**src/rtl/kf_fixed_pkg.sv**
```systemverilog
// ----------------------------------------------------------------------------
// kf_fixed_pkg
// Shared fixed-point definitions for the Kalman filter pipeline stages
// (output estimator, measurement update, covariance update).
//
// Contents:
//   KF_N / KF_FRAC   default word width and fractional bits (signed Q(N-FRAC).FRAC)
//   KF_ONE           1.0 in the default format
//   KF_ROUND         half an LSB of the integer part, used for round-half-up
//   KF_WIDE          width of the intermediate signed arithmetic used by sat_n
//   kf_state_e       serial-datapath FSM state encoding
//   sat_n / sat_hit  clamp a wide signed value to an n-bit signed range, and
//                    report whether that clamp was active
// ----------------------------------------------------------------------------
package kf_fixed_pkg;

    localparam int KF_N     = 20;
    localparam int KF_FRAC  = 10;
    localparam int KF_ONE   = 32'sd1 <<< KF_FRAC;
    localparam int KF_ROUND = 32'sd1 <<< (KF_FRAC - 1);
    localparam int KF_WIDE  = 64;

    typedef enum logic [2:0] {
        ST_IDLE = 3'd0,
        ST_M0   = 3'd1,
        ST_M1   = 3'd2,
        ST_M2   = 3'd3,
        ST_M3   = 3'd4,
        ST_WB   = 3'd5
    } kf_state_e;

    // Clamp v into [-(2^(n-1)), 2^(n-1)-1]; the caller narrows the result to n bits.
    function automatic logic signed [KF_WIDE-1:0] sat_n(
        input logic signed [KF_WIDE-1:0] v,
        input int unsigned               n
    );
        logic signed [KF_WIDE-1:0] hi;
        logic signed [KF_WIDE-1:0] lo;
        hi = (64'sd1 <<< (n - 32'd1)) - 64'sd1;
        lo = -(64'sd1 <<< (n - 32'd1));
        if (v > hi) begin
            sat_n = hi;
        end else if (v < lo) begin
            sat_n = lo;
        end else begin
            sat_n = v;
        end
    endfunction

    // 1 when sat_n(v, n) would have to clamp v.
    function automatic logic sat_hit(
        input logic signed [KF_WIDE-1:0] v,
        input int unsigned               n
    );
        logic signed [KF_WIDE-1:0] hi;
        logic signed [KF_WIDE-1:0] lo;
        hi = (64'sd1 <<< (n - 32'd1)) - 64'sd1;
        lo = -(64'sd1 <<< (n - 32'd1));
        if ((v > hi) || (v < lo)) begin
            sat_hit = 1'b1;
        end else begin
            sat_hit = 1'b0;
        end
    endfunction

endpackage

```
**src/rtl/kf_mac_serial.sv**
```systemverilog
// ----------------------------------------------------------------------------
// kf_mac_serial
// Signed N x N multiplier feeding a (2N+1)-bit accumulator. One product per
// enabled cycle; clr_i starts a new sum with the current product instead of
// adding to the previous one. Shared by the serial Kalman stages.
//
// Ports:
//   clk      in   1      clock, rising edge
//   rst_n    in   1      asynchronous active-low reset (accumulator to 0)
//   en_i     in   1      capture this cycle's product
//   clr_i    in   1      with en_i: acc = a*b, otherwise acc += a*b
//   a_i      in   N      signed multiplicand
//   b_i      in   N      signed multiplier
//   acc_o    out  2N+1   registered accumulator
// ----------------------------------------------------------------------------
module kf_mac_serial #(
    parameter int N = 20
) (
    input  logic           clk,
    input  logic           rst_n,
    input  logic           en_i,
    input  logic           clr_i,
    input  logic [N-1:0]   a_i,
    input  logic [N-1:0]   b_i,
    output logic [2*N:0]   acc_o
);

    logic signed [2*N-1:0] prod_s;
    logic        [2*N:0]   acc_d;
    logic        [2*N:0]   acc_q;

    // Full-precision product: both operands sign-extended to 2N bits first.
    always_comb begin
        prod_s = $signed({{N{a_i[N-1]}}, a_i}) * $signed({{N{b_i[N-1]}}, b_i});
    end

    // Accumulator next value; the extra top bit keeps the two-term sum from wrapping.
    always_comb begin
        acc_d = acc_q;
        if (en_i) begin
            if (clr_i) begin
                acc_d = {prod_s[2*N-1], prod_s};
            end else begin
                acc_d = $signed(acc_q) + $signed({prod_s[2*N-1], prod_s});
            end
        end else begin
            acc_d = acc_q;
        end
    end

    // Accumulator register.
    always_ff @(posedge clk or negedge rst_n) begin
        if (!rst_n) begin
            acc_q <= '0;
        end else begin
            acc_q <= acc_d;
        end
    end

    assign acc_o = acc_q;

endmodule

```
**src/rtl/kf_state_update_serial.sv**
```systemverilog
// ----------------------------------------------------------------------------
// kf_state_update_serial
// Kalman measurement-update stage: y = sat(z - zh), X = sat(x + round(K*y)),
// all in signed Q(N-FRAC).FRAC, using one shared multiplier over four cycles
// (IDLE -> M0 -> M1 -> M2 -> M3 -> WB -> IDLE).
//
// Optional feature macro: KF_UPD_SAT_FLAG_EN adds the sat output, set with
// done when any innovation or final clamp saturated in that operation.
//
// Ports:
//   clk, rst_n           clock (rising edge), asynchronous active-low reset
//   start                one-cycle request, sampled only in IDLE
//   z00, z10             measurement vector
//   zh00, zh10           predicted output H*x
//   k00, k01, k10, k11   gain matrix K, row-major
//   x00, x10             predicted state
//   busy                 high from the cycle after start is accepted until done
//   done                 one-cycle pulse, X00/X10 valid from this cycle
//   X00, X10             updated state, held until the next done
//   sat                  (KF_UPD_SAT_FLAG_EN only) saturation seen in the operation
// ----------------------------------------------------------------------------
module kf_state_update_serial
    import kf_fixed_pkg::*;
#(
    parameter int N    = KF_N,
    parameter int FRAC = KF_FRAC
) (
    input  logic         clk,
    input  logic         rst_n,
    input  logic         start,
    input  logic [N-1:0] z00,
    input  logic [N-1:0] z10,
    input  logic [N-1:0] zh00,
    input  logic [N-1:0] zh10,
    input  logic [N-1:0] k00,
    input  logic [N-1:0] k01,
    input  logic [N-1:0] k10,
    input  logic [N-1:0] k11,
    input  logic [N-1:0] x00,
    input  logic [N-1:0] x10,
    output logic         busy,
    output logic         done,
    output logic [N-1:0] X00,
`ifdef KF_UPD_SAT_FLAG_EN
    output logic         sat,
`endif
    output logic [N-1:0] X10
);

    localparam int                        W2      = 2 * N + 1;
    localparam logic signed [KF_WIDE-1:0] ROUND_W = 64'sd1 <<< (FRAC - 1);

    kf_state_e     state_q;
    logic          busy_q;
    logic          done_q;
    logic [N-1:0]  upd00_q;
    logic [N-1:0]  upd10_q;

    // Operands latched when start is accepted.
    logic [N-1:0]  k00_q, k01_q, k10_q, k11_q;
    logic [N-1:0]  x00_q, x10_q;
    logic [N-1:0]  y0_q, y1_q;
    logic [W2-1:0] acc0_q;

    // Innovation and write-back next values.
    logic signed [KF_WIDE-1:0] diff0_s, diff1_s;
    logic [N-1:0]              y0_d, y1_d;
    logic                      y_sat_d;
    logic signed [KF_WIDE-1:0] sum0_s, sum1_s;
    logic [N-1:0]              upd00_d, upd10_d;
    logic                      fin_sat_d;

    // Shared MAC control.
    logic          mac_en_s;
    logic          mac_clr_s;
    logic [N-1:0]  mac_a_s;
    logic [N-1:0]  mac_b_s;
    logic [W2-1:0] mac_acc_s;

    // Innovation: the difference is formed at full width so nothing wraps before the clamp.
    always_comb begin
        diff0_s = $signed({{(KF_WIDE-N){z00[N-1]}}, z00}) - $signed({{(KF_WIDE-N){zh00[N-1]}}, zh00});
        diff1_s = $signed({{(KF_WIDE-N){z10[N-1]}}, z10}) - $signed({{(KF_WIDE-N){zh10[N-1]}}, zh10});
        y0_d    = N'(sat_n(diff0_s, N));
        y1_d    = N'(sat_n(diff1_s, N));
        y_sat_d = sat_hit(diff0_s, N) | sat_hit(diff1_s, N);
    end

    // Write-back: round half up (add half LSB, arithmetic shift = floor), add x, clamp.
    always_comb begin
        sum0_s    = $signed({{(KF_WIDE-N){x00_q[N-1]}}, x00_q})
                  + (($signed({{(KF_WIDE-W2){acc0_q[W2-1]}}, acc0_q}) + ROUND_W) >>> FRAC);
        sum1_s    = $signed({{(KF_WIDE-N){x10_q[N-1]}}, x10_q})
                  + (($signed({{(KF_WIDE-W2){mac_acc_s[W2-1]}}, mac_acc_s}) + ROUND_W) >>> FRAC);
        upd00_d   = N'(sat_n(sum0_s, N));
        upd10_d   = N'(sat_n(sum1_s, N));
        fin_sat_d = sat_hit(sum0_s, N) | sat_hit(sum1_s, N);
    end

    // Operand schedule for the single multiplier; M0/M2 start a fresh sum.
    always_comb begin
        mac_en_s  = 1'b0;
        mac_clr_s = 1'b0;
        mac_a_s   = '0;
        mac_b_s   = '0;
        case (state_q)
            ST_M0: begin
                mac_en_s  = 1'b1;
                mac_clr_s = 1'b1;
                mac_a_s   = k00_q;
                mac_b_s   = y0_q;
            end
            ST_M1: begin
                mac_en_s  = 1'b1;
                mac_clr_s = 1'b0;
                mac_a_s   = k01_q;
                mac_b_s   = y1_q;
            end
            ST_M2: begin
                mac_en_s  = 1'b1;
                mac_clr_s = 1'b1;
                mac_a_s   = k10_q;
                mac_b_s   = y0_q;
            end
            ST_M3: begin
                mac_en_s  = 1'b1;
                mac_clr_s = 1'b0;
                mac_a_s   = k11_q;
                mac_b_s   = y1_q;
            end
            default: begin
                mac_en_s  = 1'b0;
                mac_clr_s = 1'b0;
                mac_a_s   = '0;
                mac_b_s   = '0;
            end
        endcase
    end

    kf_mac_serial #(
        .N (N)
    ) u_mac (
        .clk   (clk),
        .rst_n (rst_n),
        .en_i  (mac_en_s),
        .clr_i (mac_clr_s),
        .a_i   (mac_a_s),
        .b_i   (mac_b_s),
        .acc_o (mac_acc_s)
    );

    // Control FSM with registered busy/done/result.
    // Row 0's sum sits in the MAC during M2 and is parked in acc0_q while row 1 starts.
    always_ff @(posedge clk or negedge rst_n) begin
        if (!rst_n) begin
            state_q <= ST_IDLE;
            busy_q  <= 1'b0;
            done_q  <= 1'b0;
            upd00_q <= '0;
            upd10_q <= '0;
            k00_q   <= '0;
            k01_q   <= '0;
            k10_q   <= '0;
            k11_q   <= '0;
            x00_q   <= '0;
            x10_q   <= '0;
            y0_q    <= '0;
            y1_q    <= '0;
            acc0_q  <= '0;
        end else begin
            case (state_q)
                ST_IDLE: begin
                    done_q <= 1'b0;
                    if (start) begin
                        k00_q   <= k00;
                        k01_q   <= k01;
                        k10_q   <= k10;
                        k11_q   <= k11;
                        x00_q   <= x00;
                        x10_q   <= x10;
                        y0_q    <= y0_d;
                        y1_q    <= y1_d;
                        busy_q  <= 1'b1;
                        state_q <= ST_M0;
                    end else begin
                        state_q <= ST_IDLE;
                    end
                end
                ST_M0: state_q <= ST_M1;
                ST_M1: state_q <= ST_M2;
                ST_M2: begin
                    acc0_q  <= mac_acc_s;
                    state_q <= ST_M3;
                end
                ST_M3: state_q <= ST_WB;
                ST_WB: begin
                    upd00_q <= upd00_d;
                    upd10_q <= upd10_d;
                    done_q  <= 1'b1;
                    busy_q  <= 1'b0;
                    state_q <= ST_IDLE;
                end
                default: begin
                    busy_q  <= 1'b0;
                    done_q  <= 1'b0;
                    state_q <= ST_IDLE;
                end
            endcase
        end
    end

`ifdef KF_UPD_SAT_FLAG_EN
    logic y_sat_q;
    logic sat_q;

    // Saturation flag: innovation clamp remembered at start, combined with final clamp at WB.
    always_ff @(posedge clk or negedge rst_n) begin
        if (!rst_n) begin
            y_sat_q <= 1'b0;
            sat_q   <= 1'b0;
        end else begin
            if ((state_q == ST_IDLE) && start) begin
                y_sat_q <= y_sat_d;
            end else if (state_q == ST_WB) begin
                sat_q <= y_sat_q | fin_sat_d;
            end else begin
                y_sat_q <= y_sat_q;
            end
        end
    end

    assign sat = sat_q;
`else
    logic unused_sat_s;

    // Without the flag port the clamp indications have no consumer.
    always_comb begin
        unused_sat_s = y_sat_d ^ fin_sat_d;
    end
`endif

    assign busy = busy_q;
    assign done = done_q;
    assign X00  = upd00_q;
    assign X10  = upd10_q;

endmodule

```
**config.mk**
```make
export PLATFORM = ihp-sg13g2
export DESIGN_NAME = kf_state_update_serial
export DESIGN_NICKNAME = d
export VERILOG_FILES = /design/src/rtl/kf_fixed_pkg.sv /design/src/rtl/kf_mac_serial.sv /design/src/rtl/kf_state_update_serial.sv
export SDC_FILE = /design/constraint.sdc
export NUM_CORES = 2
export LEC_CHECK = 0
export ABC_AREA = 1
export BUFFER_PORTS_ARGS = -buffer_cell sg13g2_buf_2
export CAP_MARGIN = 0
export CORE_MARGIN = 25
export CORE_UTILIZATION = 25
export CTS_CLUSTER_DIAMETER = 40
export DETAILED_ROUTE_END_ITERATION = 10
export PLACE_DENSITY = 0.51
export SYNTH_ARGS = -nofsm -noshare
export SYNTH_HDL_FRONTEND = slang
export SYNTH_SLANG_ARGS = --single-unit
export TNS_END_PERCENT = 50
```
**constraint.sdc**
```tcl
create_clock -name clk -period 7.04 [get_ports clk]
set_input_delay 0.704 -clock clk [delete_from_list [all_inputs] [get_ports clk]]
set_output_delay 0.704 -clock clk [all_outputs]
set_load 0.1 [all_outputs]
```
# Word level (Yosys, flattened, before mapping)
# Cells that the tools add are included.
classes:
  n_addsub: 7
  mul: 1
  magnitude_cmp: 8
  n_eq_ne: 6
  mux: 18
  n_bitwise: 1
  reduce_logical: 6
ops:
  columns: ["cell", "n"]
  rows:
  - ["$mux 20", 8]
  - ["$add 41x11->42 const B", 2]
  - ["$pmux 20 s4", 1]
  - ["$add 20x32->33", 2]
  - ["$gt 33x20->1 const B", 2]
  - ["$lt 33x20->1 const B", 2]
  - ["$gt 21x20->1 const B", 2]
  - ["$lt 21x20->1 const B", 2]
  - ["$sub 20x20->21", 2]
  - ["$add 41x40->41", 1]
  - ["$mux 41", 1]
  - ["$mul 20x20->40", 1]
  - ["$pmux 20 s2", 1]
  - ["$pmux 3 s5", 1]
  - ["$eq 3x2->1 const B", 2]
  - ["$eq 3x3->1 const B", 2]
  - ["$mux 1", 4]
  - ["$pmux 1 s2", 2]
  - ["$reduce_and 2->1", 2]
  - ["$reduce_or 2->1", 2]
  - ["$reduce_or 4->1", 1]
  - ["$eq 3x1->1 const B", 1]
  - ["$logic_not 3->1", 1]
  - ["$ne 2x2->1 const B", 1]
  - ["$not 1->1", 1]
totals:
  ff_bits: 287
  input_bits: 203
  output_inout_bits: 42
  word_cells: 62

# Logic depth before layout (Yosys ltp)
depth:
  word_depth: 6
  mapped_depth: 84
  depth_no_buf: 80

# Hierarchy
# Synthesis repeated with hierarchy kept, for this count alone.
hier_totals:
  cells_unflattened: 5520
  area_unflattened_um2: 65137.5
by_module_without_submodules:
  columns: ["module", "n_inst", "cells_per_inst", "area_each_um2", "seq_area_each_um2"]
  rows:
  - ["kf_mac_serial", 1, 3675, 38283.8, 2008.5]
  - ["kf_state_update_serial", 1, 1845, 26853.7, 11610.3]

# Worst setup path before layout
# No wires, ideal clock.
synth_path:
  path_type: "register to register"
  start: "register state_q[0]"
  end: "register u_mac.acc_q[40] (netlist: u_mac.acc_o[40])"
  setup_ns: 0.121
  arrival_ns: 5.277
  required_ns: 6.919
  setup_slack_ns: 1.642
  path_stages_with_launch: 59
  path_buffers: 8
  synth_period_minus_slack_ns: 5.398
  path_cell_list: "dfrbpq_1 -> buf_16 -> nor2_2 -> buf_8 -> nand2_2 -> buf_8 -> nand2_2 -> buf_8 -> buf_16 -> buf_8 -> nand2_1 -> o21ai_1 -> buf_4 -> inv_1 -> buf_4 -> nor2_1 -> xor2_1 -> xor2_1 -> [23 not listed] -> nand2_2 -> nand2_2 -> nand2b_2 -> a21oi_2 -> nand2_2 -> nand2_2 -> xnor2_1 -> xnor2_1 -> nand3_1 -> nand2_2 -> nand2_2 -> nand2_2 -> nand2_2 -> nand3_1 -> nand3_1 -> nand2_1 -> nand2_2 -> a21oi_2"
synth_via:
  elab_chain_len: 6
  elab_cells_between_ends: 14
  classes_between: "add/sub: 1; mul: 1; eq/ne: 4; mux: 5; reduce/logical: 3"
synth_rtl:
  columns: ["element", "line_no", "text"]
  rows:
  - ["start: declaration", "kf_state_update_serial.sv:53", "kf_state_e state_q;"]
  - ["start signal: assignment", "kf_state_update_serial.sv:156", "state_q <= ST_IDLE;"]
  - ["start signal: assignment", "kf_state_update_serial.sv:184", "state_q <= ST_M0;"]
  - ["start signal: assignment", "kf_state_update_serial.sv:186", "state_q <= ST_IDLE;"]
  - ["$eq 3x2->1 (tied with other cells)", "kf_state_update_serial.sv:106", "case (state_q)"]
  - ["$reduce_or 2->1 (no line)", null, null]
  - ["$pmux 20 s2", "kf_state_update_serial.sv:106", null]
  - ["$mul 20x20->40", "kf_mac_serial.sv:34", "prod_s = $signed({{N{a_i[N-1]}}, a_i}) * $signed({{N{b_i[N-1]}}, b_i});"]
  - ["$add 41x40->41", "kf_mac_serial.sv:44", "acc_d = $signed(acc_q) + $signed({prod_s[2*N-1], prod_s});"]
  - ["$mux 41", "kf_mac_serial.sv:41", "if (clr_i) begin"]
  - ["end signal: assignment", "kf_mac_serial.sv:54", "acc_q <= '0;"]
  - ["end signal: assignment", "kf_mac_serial.sv:56", "acc_q <= acc_d;"]
  - ["end: declaration", "kf_mac_serial.sv:30", "logic [2*N:0] acc_q;"]
# Parallel ways exist; a longest one is shown, timed or not.
# A chain may end at the register's enable or synchronous reset.

# Final worst setup path
layout_path:
  start: "register state_q[1]"
  end: "register u_mac.acc_q[40] (netlist: u_mac.acc_o[40])"
# The elaborated chain is that of the path after synthesis.

==> impl.org <==
** Layout
- Most common cell after layout, fill and taps aside :: sg13g2_nand2_1
- Antenna cell count :: 0
- In the layout the commonest cells are sg13g2_nand2_1, sg13g2_nor2_1, sg13g2_inv_1, sg13g2_xnor2_1, sg13g2_xor2_1.
- Growth of design area from synthesis to finish :: 10.5%
- Measured on the finished design, the core utilization comes to 27.9%.
- Number of cells in the finished layout apart from fillers :: 5967
- Proportion of layout cells with a drive suffix above 1 :: 9.77%
- Number of nets at the end of the flow :: 6109

** Clock network
- Clock slew at reported path FFs :: 0.02 ns
- CTS Buffer Depth :: 3
- Counting every sink on the clock net gives 278.
- CTS HTree Levels :: 4
- In this run the clock root is driven by a sg13g2_buf_16.
- TritonCTS built the clock tree.
- The number of clock buffers added by TritonCTS is 83.
- For the worst-skew pair, the clock arrives at the later sink with an insertion delay of 0.36 ns.
- After clock tree synthesis, the flow added hold-fix buffers numbering 0.

** Logic synthesis
- Summed over all instances, the cell type with the most area after synthesis is sg13g2_dfrbpq_1.
- Post-Syn Instances :: 5521
- The synthesized netlist contains 33 unique library cells.
- Counting flops and latches in the post-synthesis netlist gives 278.
- Synthesis produced a netlist with a net count of 5724.
- Synthesized cell area :: 64100 µm²
- Top_reg_cell synth :: sg13g2_dfrbpq_1
- Sequential element share of the synthesized area :: 21.3%
- For this run, the number of Yosys warnings is 1.
- Area share of the leading cell type in the synthesized netlist :: 21.3%
- Each instance of the synthesized netlist takes up on average 11.6 µm².
- In the post-synthesis netlist, the biggest area contributors are sg13g2_dfrbpq_1, sg13g2_xnor2_1, sg13g2_xor2_1.

** Timing
- Pins over their fanout limit :: 1
- Crit share post-route :: 92.6%
- Max-slew violation count :: 0
- Setup skew after layout :: 0.0353 ns
- The number of hold violations in the final report was 0.
- Derived from the worst setup path, the maximum achievable clock frequency is 0.153 GHz.
- The worst path in the final design needs a cycle of 6.52 ns, including I/O delays and setup.
- Hold WS :: 0.286 ns
- Worst slew margin relative to its limit :: 75.2%
- Once routing completed, OpenROAD measured the worst setup slack at 0.522 ns.
- Setup violations remaining at the end of the flow were counted as 0.
- Least-Margin Pin Slew :: 0.622 ns

** Outcome
- The final reports fail on max-fanout violations.
- The flow ran to the end, but the final reports show violations.

** Worst setup path
- The number of cells on the worst reg-to-reg path is 61.
- In this run the worst path has a maximum fanout of 7.
- Startpoint types :: flip-flop
- The critical path is of the reg -> reg type.
- Signal arrival time at the worst endpoint :: 6.76 ns
- At the worst endpoint, the required time is 7.28 ns.
- Cell seen most often among critical-path stages :: sg13g2_nand2_2
- Max stage delay on crit path :: 0.27 ns
- For this design, the slowest cell found on the critical path is sg13g2_dfrbpq_1.
- Endpoint type of the worst setup path :: flip-flop

** Floorplan
- During I/O placement, the number of pins put on the boundary was 245.
- In this run the horizontal extent of the chip is 556 µm.
- The die is 556 µm tall.
- The floorplan step defined a die boundary enclosing 309000 µm².
- For this configuration, the core starts out at a cell density of 25.2%.
- The flow inserted 0 tap cells.
- Standard-cell rows :: 133
- The core region is 254000 µm².

** Route
- DRT iter0 DRCs :: 1368
- Number of iterations in the first detailed-routing pass :: 7
- In this run the remaining antenna-violating nets after routing total 0.
- Wires add up to 150000 µm.
- Routed len/inst :: 25.2 µm
- The final route contains 33900 vias.
- In the routed design, unresolved DRC markers number 0.
- After detailed routing, the number of vias per cell comes to 5.68.

** Placement
- GP Congestion :: 0.533
- Buffers placed on the I/O ports in this run total 244.
- At the placement stage, the worst setup path has a slack of 0.312 ns.
- Once placement completed, the tool counted placed cells totaling 5813.
- Detailed placement HPWL :: 129000 µm

** Global route
- Entering global routing, the biggest net connects 17 pins.
- The number of antenna violations at the first check in global routing is 2.
- Via count of the first global-routing pass :: 34600
- For this run the aggregate overflow at the end of global routing stands at 0.
- The first global-routing pass estimated 225000 µm of wire.
- Global routing used 6.15% of the available tracks across all layers.

** Worst hold path
- Type of the tightest min-delay check :: reg -> reg
- Hold depth :: 2

** Run
- Count of max-cap constraint violations :: 0
-- cell usage after synthesis (9+ instances only) --
| master | instances |
|---|---|
| sg13g2_nand2_1 | 820 |
| sg13g2_nor2_1 | 736 |
| sg13g2_inv_1 | 570 |
| sg13g2_xnor2_1 | 511 |
| sg13g2_xor2_1 | 503 |
| sg13g2_nand3_1 | 301 |
| sg13g2_a21oi_1 | 300 |
| sg13g2_dfrbpq_1 | 278 |
| sg13g2_o21ai_1 | 195 |
| sg13g2_nand2b_1 | 183 |
| sg13g2_and2_1 | 150 |
| sg13g2_a21o_1 | 147 |
| sg13g2_nor2b_1 | 138 |
| sg13g2_buf_1 | 133 |
| sg13g2_a22oi_1 | 128 |
| sg13g2_nand2_2 | 112 |
| sg13g2_mux2_1 | 53 |
| sg13g2_buf_2 | 45 |
| sg13g2_buf_4 | 35 |
| sg13g2_nand3b_1 | 31 |
| sg13g2_buf_8 | 28 |
| sg13g2_nor2_2 | 26 |
| sg13g2_nor3_1 | 19 |
| sg13g2_or2_1 | 18 |
| sg13g2_inv_2 | 16 |
| sg13g2_nand4_1 | 14 |
| sg13g2_a21oi_2 | 9 |
-- timing repair --
item,CTS,global route
resized for setup,0,13
setup buffers,0,8
endpoints found under the setup margin,0,6
-- critical path, delay by kind of cell, from the launching register on --
family | cells | cell delay (ns)
AOI/OAI and AO/OA | 4 | 0.46
xor gates and xnor gates | 14 | 2.34
buffers and inverters | 5 | 0.73
DFF | 1 | 0.27
and+or+nand+nor | 38 | 2.59
-- metal layers --
layer / GRT usage, % / vias up / wire (µm)
Metal5: 0.00434 / - / 161
Metal4: 0.0929 / 16 / 3580
Metal3: 11.3 / 486 / 74600
Metal2: 13.3 / 15100 / 71900
Metal1: - / 18300 / -
-- final timing paths --
check | start | end | slack [ns]
max | state_q[1] | u_mac.acc_o[40] | 0.52
min | acc0_q[26] | acc0_q[26] | 0.29
max reg2reg | state_q[1] | u_mac.acc_o[40] | 0.52
min reg2reg | acc0_q[26] | acc0_q[26] | 0.29
max in group asynchronous | rst_n | u_mac.acc_o[36] | 4.83
min in group asynchronous | rst_n | k11_q[4] | 0.78
-- stage by stage --
step           area (µm²)  setup TNS (ns)
2_1_floorplan       64100               0
3_3_place_gp        65700               0
3_5_place_dp        65700               0
4_1_cts             70700               0
5_1_grt             70800         -0.0217
6_report            70800               0
-- state kept, by name, indices dropped and copies added, names as in the netlist --
name         cells
k11_q           20
acc0_q          32
busy             1
x00_q           20
k01_q           20
k00_q           20
k10_q           20
X00             20
x10_q           20
X10             20
u_mac.acc_o     41
y0_q            20
state_q          3
done             1
y1_q            20
-- logic make-up after synthesis --
kind of cell    count (synthesis)  share of synthesized area (%)
simple gates                 2561                           32.5
mux                            53                           1.50
xor+xnor                     1014                           23.0
flops                         278                           21.3
buf+inv                       836                           9.44
compound gates                779                           12.3
-- cell type report --
class                           instances  area, µm²
Clock buffer                          109       4730
Clock inverter                         37        278
Fill cell                           17800     183000
Inverter                              590       3280
Multi-Input combinational cell       4407      44400
Sequential cell                       278      13600
Timing Repair Buffer                  546       4490
Power is not shown: default switching activity piles up to over one toggle a cycle in this logic, so the estimate is an artifact.
